$ cat config.mk
export PLATFORM = asap7
export DESIGN_NAME = phot_gate_histo
export DESIGN_NICKNAME = d
export VERILOG_FILES = /design/src/rtl/phot_pkg.sv /design/src/rtl/ipi_hist.sv /design/src/rtl/phot_gate_histo.sv
export SDC_FILE = /design/constraint.sdc
export NUM_CORES = 1
export LEC_CHECK = 0
export BUFFER_PORTS_ARGS = -buffer_cell BUFx2_ASAP7_75t_R
export CORE_MARGIN = 1.5
export CORE_UTILIZATION = 35
export CORNER = BC
export CTS_CLUSTER_SIZE = 25
export DETAILED_ROUTE_END_ITERATION = 10
export HOLD_SLACK_MARGIN = 2.0
export PLACE_DENSITY = 0.53
export SLEW_MARGIN = 20
export SYNTH_ARGS = -nofsm -noshare
export SYNTH_HDL_FRONTEND = slang
export SYNTH_SLANG_ARGS = --single-unit
$ cat constraint.sdc
# times in ps, capacitances in fF
create_clock -name clkin -period 404 [get_ports clkin]
set_clock_uncertainty 10 [all_clocks]
set_input_delay 40.4 -clock clkin [delete_from_list [all_inputs] [get_ports clkin]]
set_output_delay 40.4 -clock clkin [all_outputs]
set_load 0.5 [all_outputs]
$ cat src/rtl/phot_pkg.sv
// Shared constants, counter type and saturating increment for the photon gate/histogrammer.
// The IPI histogram is compiled in only when PHOT_IPI_HIST_EN is defined.
package phot_pkg;

  localparam int NCH_MAX  = 32;
  localparam int NIPI_MAX = 256;
  localparam int CW_MAX   = 32;

  typedef logic [CW_MAX-1:0] cnt_t;

  localparam logic RD_SEL_CNT = 1'b0;
  localparam logic RD_SEL_IPI = 1'b1;

  typedef enum logic {
    SW_IDLE  = 1'b0,
    SW_SWEEP = 1'b1
  } sweep_state_e;

  // Adds inc to v, sticking at the all-ones value of a w-bit counter.
  function automatic cnt_t sat_inc(input cnt_t v, input logic inc, input int unsigned w);
    cnt_t top_val;
    top_val = (w >= CW_MAX) ? '1 : ((cnt_t'(1) << w) - cnt_t'(1));
    return (inc && (v != top_val)) ? v + cnt_t'(1) : v;
  endfunction

endpackage

$ cat src/rtl/ipi_hist.sv
// Inter-photon-interval histogram: NIPI saturating bins, one-bin-per-cycle clear sweep,
// combinational read of the current (pre-increment) bin value.
module ipi_hist
  import phot_pkg::*;
#(
  parameter int CW   = 32,
  parameter int NIPI = 64
) (
  input  logic                    clk,
  input  logic                    rst_n,
  input  logic                    clr_start,
  input  logic                    inc_en,
  input  logic [$clog2(NIPI)-1:0] inc_idx,
  input  logic [7:0]              rd_addr,
  output logic [CW-1:0]           rd_val,
  output sweep_state_e            state_o
);

  localparam int AW = $clog2(NIPI);

  sweep_state_e  state_q, state_d;
  logic [AW-1:0] ptr_q, ptr_d;
  logic [CW-1:0] bins_q [NIPI];
  logic [CW-1:0] bins_d [NIPI];
  logic          sweep_clr;
  logic          inc_ok;
  cnt_t          inc_val;

  always_ff @(posedge clk or negedge rst_n) begin
    if (!rst_n) begin
      state_q <= SW_IDLE;
      ptr_q   <= '0;
    end else begin
      state_q <= state_d;
      ptr_q   <= ptr_d;
    end
  end

  // A start while sweeping rewinds the pointer, so the sweep always ends NIPI cycles after the last start.
  always_comb begin
    state_d = state_q;
    ptr_d   = ptr_q;
    if (clr_start) begin
      state_d = SW_SWEEP;
      ptr_d   = '0;
    end else if (state_q == SW_SWEEP) begin
      ptr_d = ptr_q + 1'b1;
      if (ptr_q == AW'(NIPI - 1)) begin
        state_d = SW_IDLE;
      end
    end
  end

  always_comb begin
    sweep_clr = (state_q == SW_SWEEP);
    inc_ok    = (state_q == SW_IDLE) && !clr_start && inc_en;
    state_o   = state_q;
  end

  assign inc_val = sat_inc(cnt_t'(bins_q[inc_idx]), 1'b1, CW);

  always_comb begin
    bins_d = bins_q;
    if (sweep_clr) begin
      bins_d[ptr_q] = '0;
    end else if (inc_ok) begin
      bins_d[inc_idx] = inc_val[CW-1:0];
    end
  end

  always_ff @(posedge clk or negedge rst_n) begin
    if (!rst_n) begin
      for (int i = 0; i < NIPI; i++) begin
        bins_q[i] <= '0;
      end
    end else begin
      bins_q <= bins_d;
    end
  end

  assign rd_val = ({1'b0, rd_addr} < 9'(NIPI)) ? bins_q[rd_addr[AW-1:0]] : '0;

endmodule

$ cat src/rtl/phot_gate_histo.sv
// Multi-channel photon gate: edge detect, veto window, masked coincidence outputs,
// per-channel saturating counters; IPI histogram only when PHOT_IPI_HIST_EN is defined.
module phot_gate_histo
  import phot_pkg::*;
#(
  parameter int NCH  = 8,
  parameter int CW   = 32,
  parameter int NIPI = 64,
  parameter int VW   = 8
) (
  input  logic           clkin,
  input  logic           nrst,
  input  logic           passthrough,
  input  logic           edge_only,
  input  logic [NCH-1:0] lvds_rx,
  input  logic [NCH-1:0] mask1,
  input  logic [NCH-1:0] mask2,
  input  logic [VW-1:0]  cycles_to_veto,
  input  logic           clr_req,
  output logic           clr_busy,
  input  logic           rd_sel,
  input  logic [7:0]     rd_addr,
  output logic [CW-1:0]  rd_data,
  output logic           out1,
  output logic           out2,
  output logic           anyphot,
  output logic           inveto,
  output logic           collision
);

  localparam int CH_AW = $clog2(NCH);

  logic [NCH-1:0] lvds_q, lvds_d;
  logic [VW-1:0]  ivc_q, ivc_d;
  logic [2:0]     clr_sync_q, clr_sync_d;
  logic           out1_q, out1_d;
  logic           out2_q, out2_d;
  logic           anyphot_q, anyphot_d;
  logic           inveto_q, inveto_d;
  logic           collision_q, collision_d;
  logic [CW-1:0]  rd_data_q, rd_data_d;
  logic [CW-1:0]  cnt_q [NCH];
  logic [CW-1:0]  cnt_d [NCH];
  cnt_t           cnt_sum [NCH];

  logic [NCH-1:0] raw;
  logic [NCH-1:0] phot;
  logic           veto_now;
  logic           accept;
  logic           clr_start;
  logic           busy;
  logic [CW-1:0]  ipi_rd;

  // Front end: edge detect and veto gating.
  always_comb begin
    raw      = edge_only ? (lvds_rx & ~lvds_q) : lvds_rx;
    veto_now = (ivc_q < cycles_to_veto);
    phot     = (passthrough || veto_now) ? '0 : raw;
    accept   = |phot;
    lvds_d   = lvds_rx;
  end

  // Interval counter: cleared by an accepted photon, saturates, holds in passthrough.
  always_comb begin
    ivc_d = ivc_q;
    if (!passthrough) begin
      if (accept) begin
        ivc_d = '0;
      end else if (ivc_q != '1) begin
        ivc_d = ivc_q + 1'b1;
      end
    end
  end

  always_comb begin
    out1_d      = passthrough ? (|lvds_rx) : (|(phot & mask1));
    out2_d      = passthrough ? (|(lvds_rx & mask2)) : (|(phot & mask2));
    anyphot_d   = accept;
    collision_d = !passthrough && veto_now && (|raw);
    inveto_d    = (ivc_d < cycles_to_veto);
  end

  // Two flops resynchronise the asynchronous clear level; the third gives its rising edge.
  always_comb begin
    clr_sync_d = {clr_sync_q[1:0], clr_req};
    clr_start  = clr_sync_q[1] & ~clr_sync_q[2];
  end

  always_comb begin
    for (int i = 0; i < NCH; i++) begin
      cnt_sum[i] = sat_inc(cnt_t'(cnt_q[i]), phot[i], CW);
    end
  end

  always_comb begin
    cnt_d = cnt_q;
    for (int i = 0; i < NCH; i++) begin
      if (clr_start) begin
        cnt_d[i] = '0;
      end else if (!busy) begin
        cnt_d[i] = cnt_sum[i][CW-1:0];
      end
    end
  end

`ifdef PHOT_IPI_HIST_EN
  localparam int IPI_AW = $clog2(NIPI);

  sweep_state_e      sweep_state;
  logic              ipi_inc;
  logic [IPI_AW-1:0] ipi_idx;

  assign ipi_inc = accept && (int'(ivc_q) < NIPI);
  assign ipi_idx = IPI_AW'(ivc_q);

  ipi_hist #(
    .CW   (CW),
    .NIPI (NIPI)
  ) u_ipi_hist (
    .clk       (clkin),
    .rst_n     (nrst),
    .clr_start (clr_start),
    .inc_en    (ipi_inc),
    .inc_idx   (ipi_idx),
    .rd_addr   (rd_addr),
    .rd_val    (ipi_rd),
    .state_o   (sweep_state)
  );

  assign busy = (sweep_state == SW_SWEEP);
`else
  // Without storage the clear degenerates to a single-cycle busy pulse.
  logic busy_q, busy_d;

  assign busy_d = clr_start;

  always_ff @(posedge clkin or negedge nrst) begin
    if (!nrst) begin
      busy_q <= 1'b0;
    end else begin
      busy_q <= busy_d;
    end
  end

  assign busy   = busy_q;
  assign ipi_rd = '0;
`endif

  always_comb begin
    rd_data_d = '0;
    if (rd_sel == RD_SEL_CNT) begin
      if (rd_addr < 8'(NCH)) begin
        rd_data_d = cnt_q[CH_AW'(rd_addr)];
      end
    end else begin
      rd_data_d = ipi_rd;
    end
  end

  always_ff @(posedge clkin or negedge nrst) begin
    if (!nrst) begin
      lvds_q      <= '0;
      ivc_q       <= '1;
      clr_sync_q  <= '0;
      out1_q      <= 1'b0;
      out2_q      <= 1'b0;
      anyphot_q   <= 1'b0;
      inveto_q    <= 1'b0;
      collision_q <= 1'b0;
      rd_data_q   <= '0;
      for (int i = 0; i < NCH; i++) begin
        cnt_q[i] <= '0;
      end
    end else begin
      lvds_q      <= lvds_d;
      ivc_q       <= ivc_d;
      clr_sync_q  <= clr_sync_d;
      out1_q      <= out1_d;
      out2_q      <= out2_d;
      anyphot_q   <= anyphot_d;
      inveto_q    <= inveto_d;
      collision_q <= collision_d;
      rd_data_q   <= rd_data_d;
      cnt_q       <= cnt_d;
    end
  end

  assign out1      = out1_q;
  assign out2      = out2_q;
  assign anyphot   = anyphot_q;
  assign inveto    = inveto_q;
  assign collision = collision_q;
  assign rd_data   = rd_data_q;
  assign clr_busy  = busy;

endmodule

==> impl_metrics.yaml, run 1 <==
layout:
  seq_area_sq_um: 119
  synthToLayoutAreaGrowth_pct: 12.6
  antenna_cells: 0
  final_cells: 2536
  multi_input_comb_area_sq_um: 130
  fill_cells: 3807
  nNetsFinal: 2317
  drive_above_1_share: 0.255
  final_cell_mix: "DFFASRHQNx1 (313), TIEHIx1 (313), NAND2x1 (210)"
  final_area_sq_um: 299
synthesis:
  synth_cells: 1886
  synth_compound_area_frac: 0.144
  synthDistinctLibCells: 34
  synth_comb_area_leader: "simple AND/OR/NAND/NOR gates"
  synth_area_leader_cell: "DFFASRHQNx1"
  synthSimpleGateAreaFrac: 0.296
  seq_area_frac_synth: 0.447
  synth-seq-cells: 313
  synth_xor_area_frac: 0.0472
  syn_avg_cell_area_sq_um: 0.141
  yosys_warnings: 1
  synth_top_area_frac: 0.447
  synth.area.top_cells: "DFFASRHQNx1 (45%), NAND2x1 (7.0%), OA211x2 (6.6%)"
  syn_area_sq_um: 265
  yosys.area_share.adder: 0.00198
floorplan:
  die_h_um: 30.5
  placementRows: 101
  core_area_sq_um: 750
  die-area_sq_um: 932
  start_util: 0.354
  io_pins: 84
  die_width_um: 30.5
route:
  vias_per_cell: 7.62
  drt-initial-drc-count: 452
  drc: 0
  firstDrtPassIters: 4
  route.vias.total: 19325
  wire_per_inst_um: 2.62
  drt_wl_total_um: 6640
  wl_m2_um: 2800
  wl_m3_um: 3210
  wl_m4_um: 515
  highest-signal-layer: "M5"
  ant_nets: 0
global_route:
  overflow: 0
  track_usage: 0.0825
  grt_max_degree: 99
  grt_pass1_wl_um: 9880
  grt_pass1_vias: 16827
sta:
  rsz0062_at_grt: "no"
  period_share: 0.919
  setup_violations: 0
  drv_slew: 0
  period_minus_slack_ps: 371
  worst_pin_slew_ps: 199
  max_freq_mhz: 2690
  finalHoldViolCount: 0
  setup_tns_ps: 0
  whs_ps: 7.49
  slew_headroom: 0.378
power_and_ir_drop:
  irDropWorstVdd_uv: 6810
  leakagePower_nw: 144
  p_per_area_nw_per_um2: 6720
  finalPower_mw: 2.01
outcome:
  outcome: "finished, final reports clean"
place:
  numPortBuffers: 83
  dpl.hpwl_um: 4720
  place_congestion: 0.562
  dp_cells: 2453
  dpl-instance-area_sq_um: 287
clock_network:
  cts.reportedPaths.clkPinSlew_ps: 14
  cts.path.max_buffers: 3
  worstSkewPairLatency_ps: 72
  ctsHoldBuffers: 48
  clkSinkCount: 313
  postCtsSetupRepairBufs: 0
  cts_tree: "built"
  cts_root_buffer: "BUFx8"
  cts_resized: 0
  cts_max_level: 1
  cts_buffers: 20
worst_setup_path:
  cp-end-kind: "flip-flop"
  critical_path_class: "reg -> reg"
  startpoint_type: "flip-flop"
  cp.arrival_ps: 414
  critical_path.max_fanout: 18
  crit_required_ps: 447
flow_run:
  maxCapViolations: 0
min_path:
  min_path_type: "in -> reg"
cell type report:
type,instances,area share
sequential,313,0.397
clock inverter,7,0.00195
multi-input combinational,1272,0.435
tap,253,0.0247
clock buffer,27,0.0241
inverter,192,0.0281
timing repair buffer,159,0.0431
tie,313,0.0459
layer usage:
| metal | track usage | up-vias |
|---|---|---|
| M2 | 0.210 | 11362 |
| M4 | 0.0167 | 66 |
| M6 | 0 | 0 |
| M3 | 0.166 | 905 |
| M1 | - | 6992 |
| M7 | 0 | - |
| M5 | 0.00969 | 0 |
where the power goes:
part           switching [mW]  total, mW  leakage, nW  internal, mW
Combinational           0.203      0.344          105         0.142
Clock                   0.444      0.950         7.52         0.507
Sequential             0.0255      0.712         31.5         0.686
registers in the layout, indices dropped and copies added (netlist names):
name and cells:
out1 1, rd_data 32, lvds_q 8, clr_busy 1
anyphot 1, clr_sync_q 3, ivc_q 8, collision 1
out2 1, cnt_q 256, inveto 1
logic make-up after synthesis:
group | count (synthesis)
buffers and inverters | 300
DFF | 313
adders and majority gates | 4
and+or+nand+nor | 862
xor gates and xnor gates | 78
AOI/OAI and AO/OA | 328
other | 1
stage by stage:
| step | setup slack [ps] | utilization |
|---|---|---|
| after global routing | 24.2 | 0.398 |
| after floorplan | 79.4 | - |
| after global placement | 50.4 | 0.383 |
| after detailed placement | 45.4 | 0.383 |
| final | 32.6 | 0.398 |
| after CTS | 36.9 | 0.398 |
path summary, 6_finish.rpt:
kind / from / to / slack (ps) / cells past startpoint
max: ivc_q[6] / cnt_q[195] / 33 / 9
min: clr_req / clr_sync_q[0] / 7 / 5
max reg2reg: ivc_q[6] / cnt_q[195] / 33 / 9
min reg2reg: clr_sync_q[0] / clr_sync_q[1] / 20 / 1
max in group asynchronous: nrst / cnt_q[167] / 259 / 5
min in group asynchronous: nrst / cnt_q[222] / 17 / 4
synth_stat cells:
library cell and count:
OA211x2 151, DFFASRHQNx1 313, AND5x1 2, BUFx3 5
INVx1 192, OR2x2 52, NAND2x1 211, BUFx6f 3
XOR2x2 34, BUFx2 99, AND3x2 1, AO221x1 4
AOI21x1 14, NOR2x1 41, OR4x1 90, AO22x1 16
TIEHIx1 1, MAJx2 4, AND4x1 1, AND2x2 77
OR3x2 1, NOR3x1 9, AOI211x1 7, AO31x2 1
XNOR2x2 44, OR3x1 176, OA21x2 18, OAI21x1 78
BUFx12f 1, OR5x1 36, AO21x1 34, AND3x1 165
OA31x2 2, OA22x2 3
worst max-delay path, cell delays in order, from the launching register on:
cell and delay (ps):
DFFASRHQNx1 60, XNOR2x2 30, OR3x1 22, OA31x2 28
OR2x2 36, OR3x1 54, BUFx6f 29, OR4x1 30
XOR2x2 25, AND2x2 14
Power figures use the tool's default switching activity.
==> run 2: changes to the inputs <==
--- a/config.mk
+++ b/config.mk
@@ -6,6 +6,7 @@
 export NUM_CORES = 1
 export LEC_CHECK = 0
 export BUFFER_PORTS_ARGS = -buffer_cell BUFx2_ASAP7_75t_R
+export CORE_ASPECT_RATIO = 1.1
 export CORE_MARGIN = 1.5
 export CORE_UTILIZATION = 35
 export CORNER = BC
@@ -13,6 +14,7 @@
 export DETAILED_ROUTE_END_ITERATION = 10
 export HOLD_SLACK_MARGIN = 2.0
 export PLACE_DENSITY = 0.53
+export SKIP_CTS_REPAIR_TIMING = 1
 export SLEW_MARGIN = 20
 export SYNTH_ARGS = -nofsm -noshare
 export SYNTH_HDL_FRONTEND = slang
==> impl_metrics.yaml, run 2 (synthesized netlist as in run 1, its figures left out) <==
route:
  drt_wl_total_um: 6650
  vias_per_cell: 7.60
  route.vias.total: 19322
  ant_nets: 0
  wire_per_inst_um: 2.62
  drc: 0
  firstDrtPassIters: 4
  drt-initial-drc-count: 520
worst_setup_path:
  critical_path_class: "reg -> reg"
  critical_path.max_fanout: 17
  startpoint_type: "flip-flop"
  r2r_start: "ivc_q[6]"
  cp.arrival_ps: 408
  critPathLaunch: "ivc_q[6]"
  crit_required_ps: 446
  cp-end-kind: "flip-flop"
sta:
  worst_pin_slew_ps: 242
  rsz0062_at_grt: "no"
  period_minus_slack_ps: 366
  finalHoldViolCount: 0
  slew_headroom: 0.244
  setup_violations: 0
  whs_ps: 6.23
  max_freq_mhz: 2730
  setup_tns_ps: 0
  period_share: 0.905
  drv_slew: 0
power_and_ir_drop:
  irDropWorstVdd_uv: 3050
  power_frac_seq: 0.359
  leakagePower_nw: 144
  combPwrFrac: 0.173
  sw_frac_of_total: 0.334
  p_sw_uw: 663
  p_per_area_nw_per_um2: 6650
  clkPwrFrac: 0.468
  intPower_mw: 1.32
  finalPower_mw: 1.98
layout:
  antenna_cells: 0
  final_area_sq_um: 298
  synthToLayoutAreaGrowth_pct: 12.5
  final_cells: 2544
  final_cell_mix: "DFFASRHQNx1 (313), TIEHIx1 (313), NAND2x1 (210)"
  regMostFlops: "cnt_q"
  nNetsFinal: 2312
  largest_reg_flops: 256
  drive_above_1_share: 0.253
global_route:
  grt_max_degree: 91
  grt_most_used_layer: "M2"
  overflow: 0
  grtUsagem2: 0.205
  track_usage: 0.0817
  grtUsagem3: 0.167
  grt_pass1_vias: 16596
  grt_pass1_wl_um: 9780
  m4_usage: 0.0144
clock_network:
  cts_root_buffer: "BUFx8"
  clkSinkCount: 313
  cts_buffers: 19
  cts_max_level: 1
  worstSkewPairLatency_ps: 69
  cts.path.max_buffers: 3
  cts.reportedPaths.clkPinSlew_ps: 13
  cts_tree: "built"
floorplan:
  die_h_um: 31.9
  die_width_um: 29.2
  start_util: 0.354
  placementRows: 106
  io_pins: 84
  die-area_sq_um: 932
  core_area_sq_um: 750
place:
  place_congestion: 0.587
  dpl-instance-area_sq_um: 287
  numPortBuffers: 83
  dp_cells: 2464
  dpl.hpwl_um: 4740
flow_run:
  maxCapViolations: 0
min_path:
  min_path_type: "in -> reg"
  hp-start: "lvds_rx[5]"
outcome:
  outcome: "finished, final reports clean"
[run 2: worst paths after layout]
| check | cells past startpoint | slack, ps | end |
|---|---|---|---|
| setup / recovery | 9 | 38 | cnt_q[198] |
| hold / removal | 4 | 6 | lvds_q[5] |
| setup reg to reg | 9 | 38 | cnt_q[198] |
| hold reg to reg | 1 | 21 | clr_sync_q[1] |
| max in group asynchronous | 5 | 275 | cnt_q[120] |
| min in group asynchronous | 5 | 19 | cnt_q[223] |
[run 2: through the flow]
step           utilization  setup slack [ps]
3_3_place_gp         0.383              50.0
3_5_place_dp         0.383              47.3
4_1_cts              0.393              46.6
6_report             0.398              38.2
5_1_grt              0.398              32.6
2_1_floorplan            -              79.4
[run 2: worst max-delay path, cell delays in order, from the launching register on]
cell	delay [ps]
DFFASRHQNx1	60
XNOR2x2	30
OR3x1	21
OA31x2	27
OR2x2	33
OR3x1	54
BUFx6f	28
OR4x1	31
XOR2x2	25
AND2x2	14
[run 2: layout make-up]
cell class                      instances  area (sq um)
Clock inverter                          6         0.510
Sequential cell                       313           119
Multi-Input combinational cell       1272           130
Clock buffer                           27          7.03
Tap cell                              266          7.76
Inverter                              192          8.40
Timing Repair Buffer                  155          12.4
Tie cell                              313          13.7
Fill cell                            3848           451
[run 2: power by group through the flow]
stage	registers [mW]	clock network, mW	logic [mW]
floorplan	0.721	0	0.268
global placement	0.728	0	0.329
detailed placement	0.729	0	0.329
CTS	0.712	0.945	0.330
finish	0.712	0.929	0.343
global route	0.712	0.979	0.361
[run 2: metal layers]
layer | wire [um] | part of all wire
M2 | 2760 | 0.41
M6 | 0 | 0
M4 | 501 | 0.075
M7 | 0 | 0
M3 | 3310 | 0.50
M5 | 91 | 0.014
==> run 3: changes to the inputs <==
--- a/config.mk
+++ b/config.mk
@@ -12,6 +12,7 @@
 export CORNER = BC
 export CTS_CLUSTER_SIZE = 25
 export DETAILED_ROUTE_END_ITERATION = 10
+export GPL_TIMING_DRIVEN = 1
 export HOLD_SLACK_MARGIN = 2.0
 export PLACE_DENSITY = 0.53
 export SKIP_CTS_REPAIR_TIMING = 1
==> constraint.sdc (replaced) <==
# times in ps, capacitances in fF
create_clock -name clkin -period 420 [get_ports clkin]
set_clock_uncertainty 10 [all_clocks]
set_input_delay 42 -clock clkin [delete_from_list [all_inputs] [get_ports clkin]]
set_output_delay 42 -clock clkin [all_outputs]
set_load 0.5 [all_outputs]
==> impl_metrics.yaml, run 3 (synthesized netlist as in run 1, its figures left out) <==
clock_network:
  clkSinkCount: 313
  cts_max_level: 1
  cts_buffers: 19
  cts_tree: "built"
  cts_root_buffer: "BUFx8"
  worstSkewPairLatency_ps: 72
  cts.path.max_buffers: 3
  cts.reportedPaths.clkPinSlew_ps: 14
sta:
  period_minus_slack_ps: 389
  rsz0062_at_grt: "no"
  max_freq_mhz: 2570
  worst_pin_slew_ps: 221
  finalHoldViolCount: 0
  slew_headroom: 0.310
  setup_violations: 0
  whs_ps: 6.23
  drv_slew: 0
  period_share: 0.927
  setup_tns_ps: 0
route:
  vias_per_cell: 7.56
  drc: 0
  wire_per_inst_um: 2.58
  drt_wl_total_um: 6580
  ant_nets: 0
  drt-initial-drc-count: 517
  wl_m2_um: 2720
  highest-signal-layer: "M5"
  firstDrtPassIters: 4
  wl_m3_um: 3270
  route.vias.total: 19251
  wl_m4_um: 506
worst_setup_path:
  startpoint_type: "flip-flop"
  critical_path.max_fanout: 19
  r2r_slack_ps: 31
  regToRegEndpoint: "cnt_q[195]"
  reg2regPathDepth: 9
  cp-end-kind: "flip-flop"
  critical_path_class: "reg -> reg"
  r2r_start: "ivc_q[6]"
  crit_required_ps: 462
  cp.arrival_ps: 432
floorplan:
  die_width_um: 29.2
  die-area_sq_um: 932
  placementRows: 106
  io_pins: 84
  core_area_sq_um: 750
  start_util: 0.354
  die_h_um: 31.9
power_and_ir_drop:
  leakagePower_nw: 144
  p_per_area_nw_per_um2: 6410
  finalPower_mw: 1.91
  irDropWorstVdd_uv: 2950
global_route:
  track_usage: 0.0815
  grt_max_degree: 93
  grt_pass1_vias: 16650
  grt_pass1_wl_um: 9780
  overflow: 0
layout:
  nNetsFinal: 2313
  fin_util: 0.398
  drive_above_1_share: 0.254
  final_cell_mix: "DFFASRHQNx1 (313), TIEHIx1 (313), NAND2x1 (210)"
  final_area_sq_um: 298
  largest_reg_flops: 256
  fill_cells: 3790
  synthToLayoutAreaGrowth_pct: 12.5
  regMostFlops: "cnt_q"
  antenna_cells: 0
place:
  place_congestion: 0.570
  numPortBuffers: 83
  dpl.hpwl_um: 4720
  dpl-instance-area_sq_um: 287
min_path:
  min_path_type: "in -> reg"
  holdPathEnd: "ivc_q[0]"
  hp-start: "passthrough"
  holdPathStages: 3
outcome:
  outcome: "finished, final reports clean"
flow_run:
  maxCapViolations: 0
run 3: worst max-delay path, cell delays in order (launching register included):
cell and delay [ps]:
DFFASRHQNx1 60, XNOR2x2 30, OR3x1 21, OA31x2 28, OR2x2 41, OR3x1 57
BUFx3 35, OR4x1 31, XOR2x2 25, AND2x2 14
run 3: area by class of cell:
cell class              count  area [sq um]  share of cell area
multi-input cells        1272           130               0.435
inverters                 192          8.40              0.0281
flip-flops and latches    313           119               0.398
tie cells                 313          13.7              0.0459
repair buffers            156          12.5              0.0419
clock buffers              27          6.97              0.0234
clock inverters             7         0.671             0.00225
well taps                 266          7.76              0.0260
run 3: worst max-delay path by stage:
stage | startpoint | to | depth (start not counted)
final | ivc_q[6] | cnt_q[195] | 9
after global routing | ivc_q[6] | cnt_q[195] | 9
after CTS | ivc_q[6] | cnt_q[198] | 9
after detailed placement | cnt_q[192] | cnt_q[193] | 9
after global placement | ivc_q[6] | cnt_q[198] | 9
after floorplan | cnt_q[192] | cnt_q[209] | 11
run 3: per-layer routing:
metal	track usage	up-vias
M7	0	-
M6	0	0
M5	0.00877	0
M4	0.0135	65
M3	0.167	1006
M2	0.206	11195
M1	-	6985
run 3: metrics by stage:
step                      cells  worst slack, ps
after global placement     2464             49.1
final                      2546             30.5
after floorplan            2198             95.4
after CTS                  2498             41.5
after detailed placement   2464             46.5
after global routing       2546             22.2
run 3: report_power, final:
group	internal (mW)	switching [mW]	leakage, nW
combinational	0.136	0.194	105
sequential	0.659	0.0244	31.5
clock	0.473	0.426	7.35
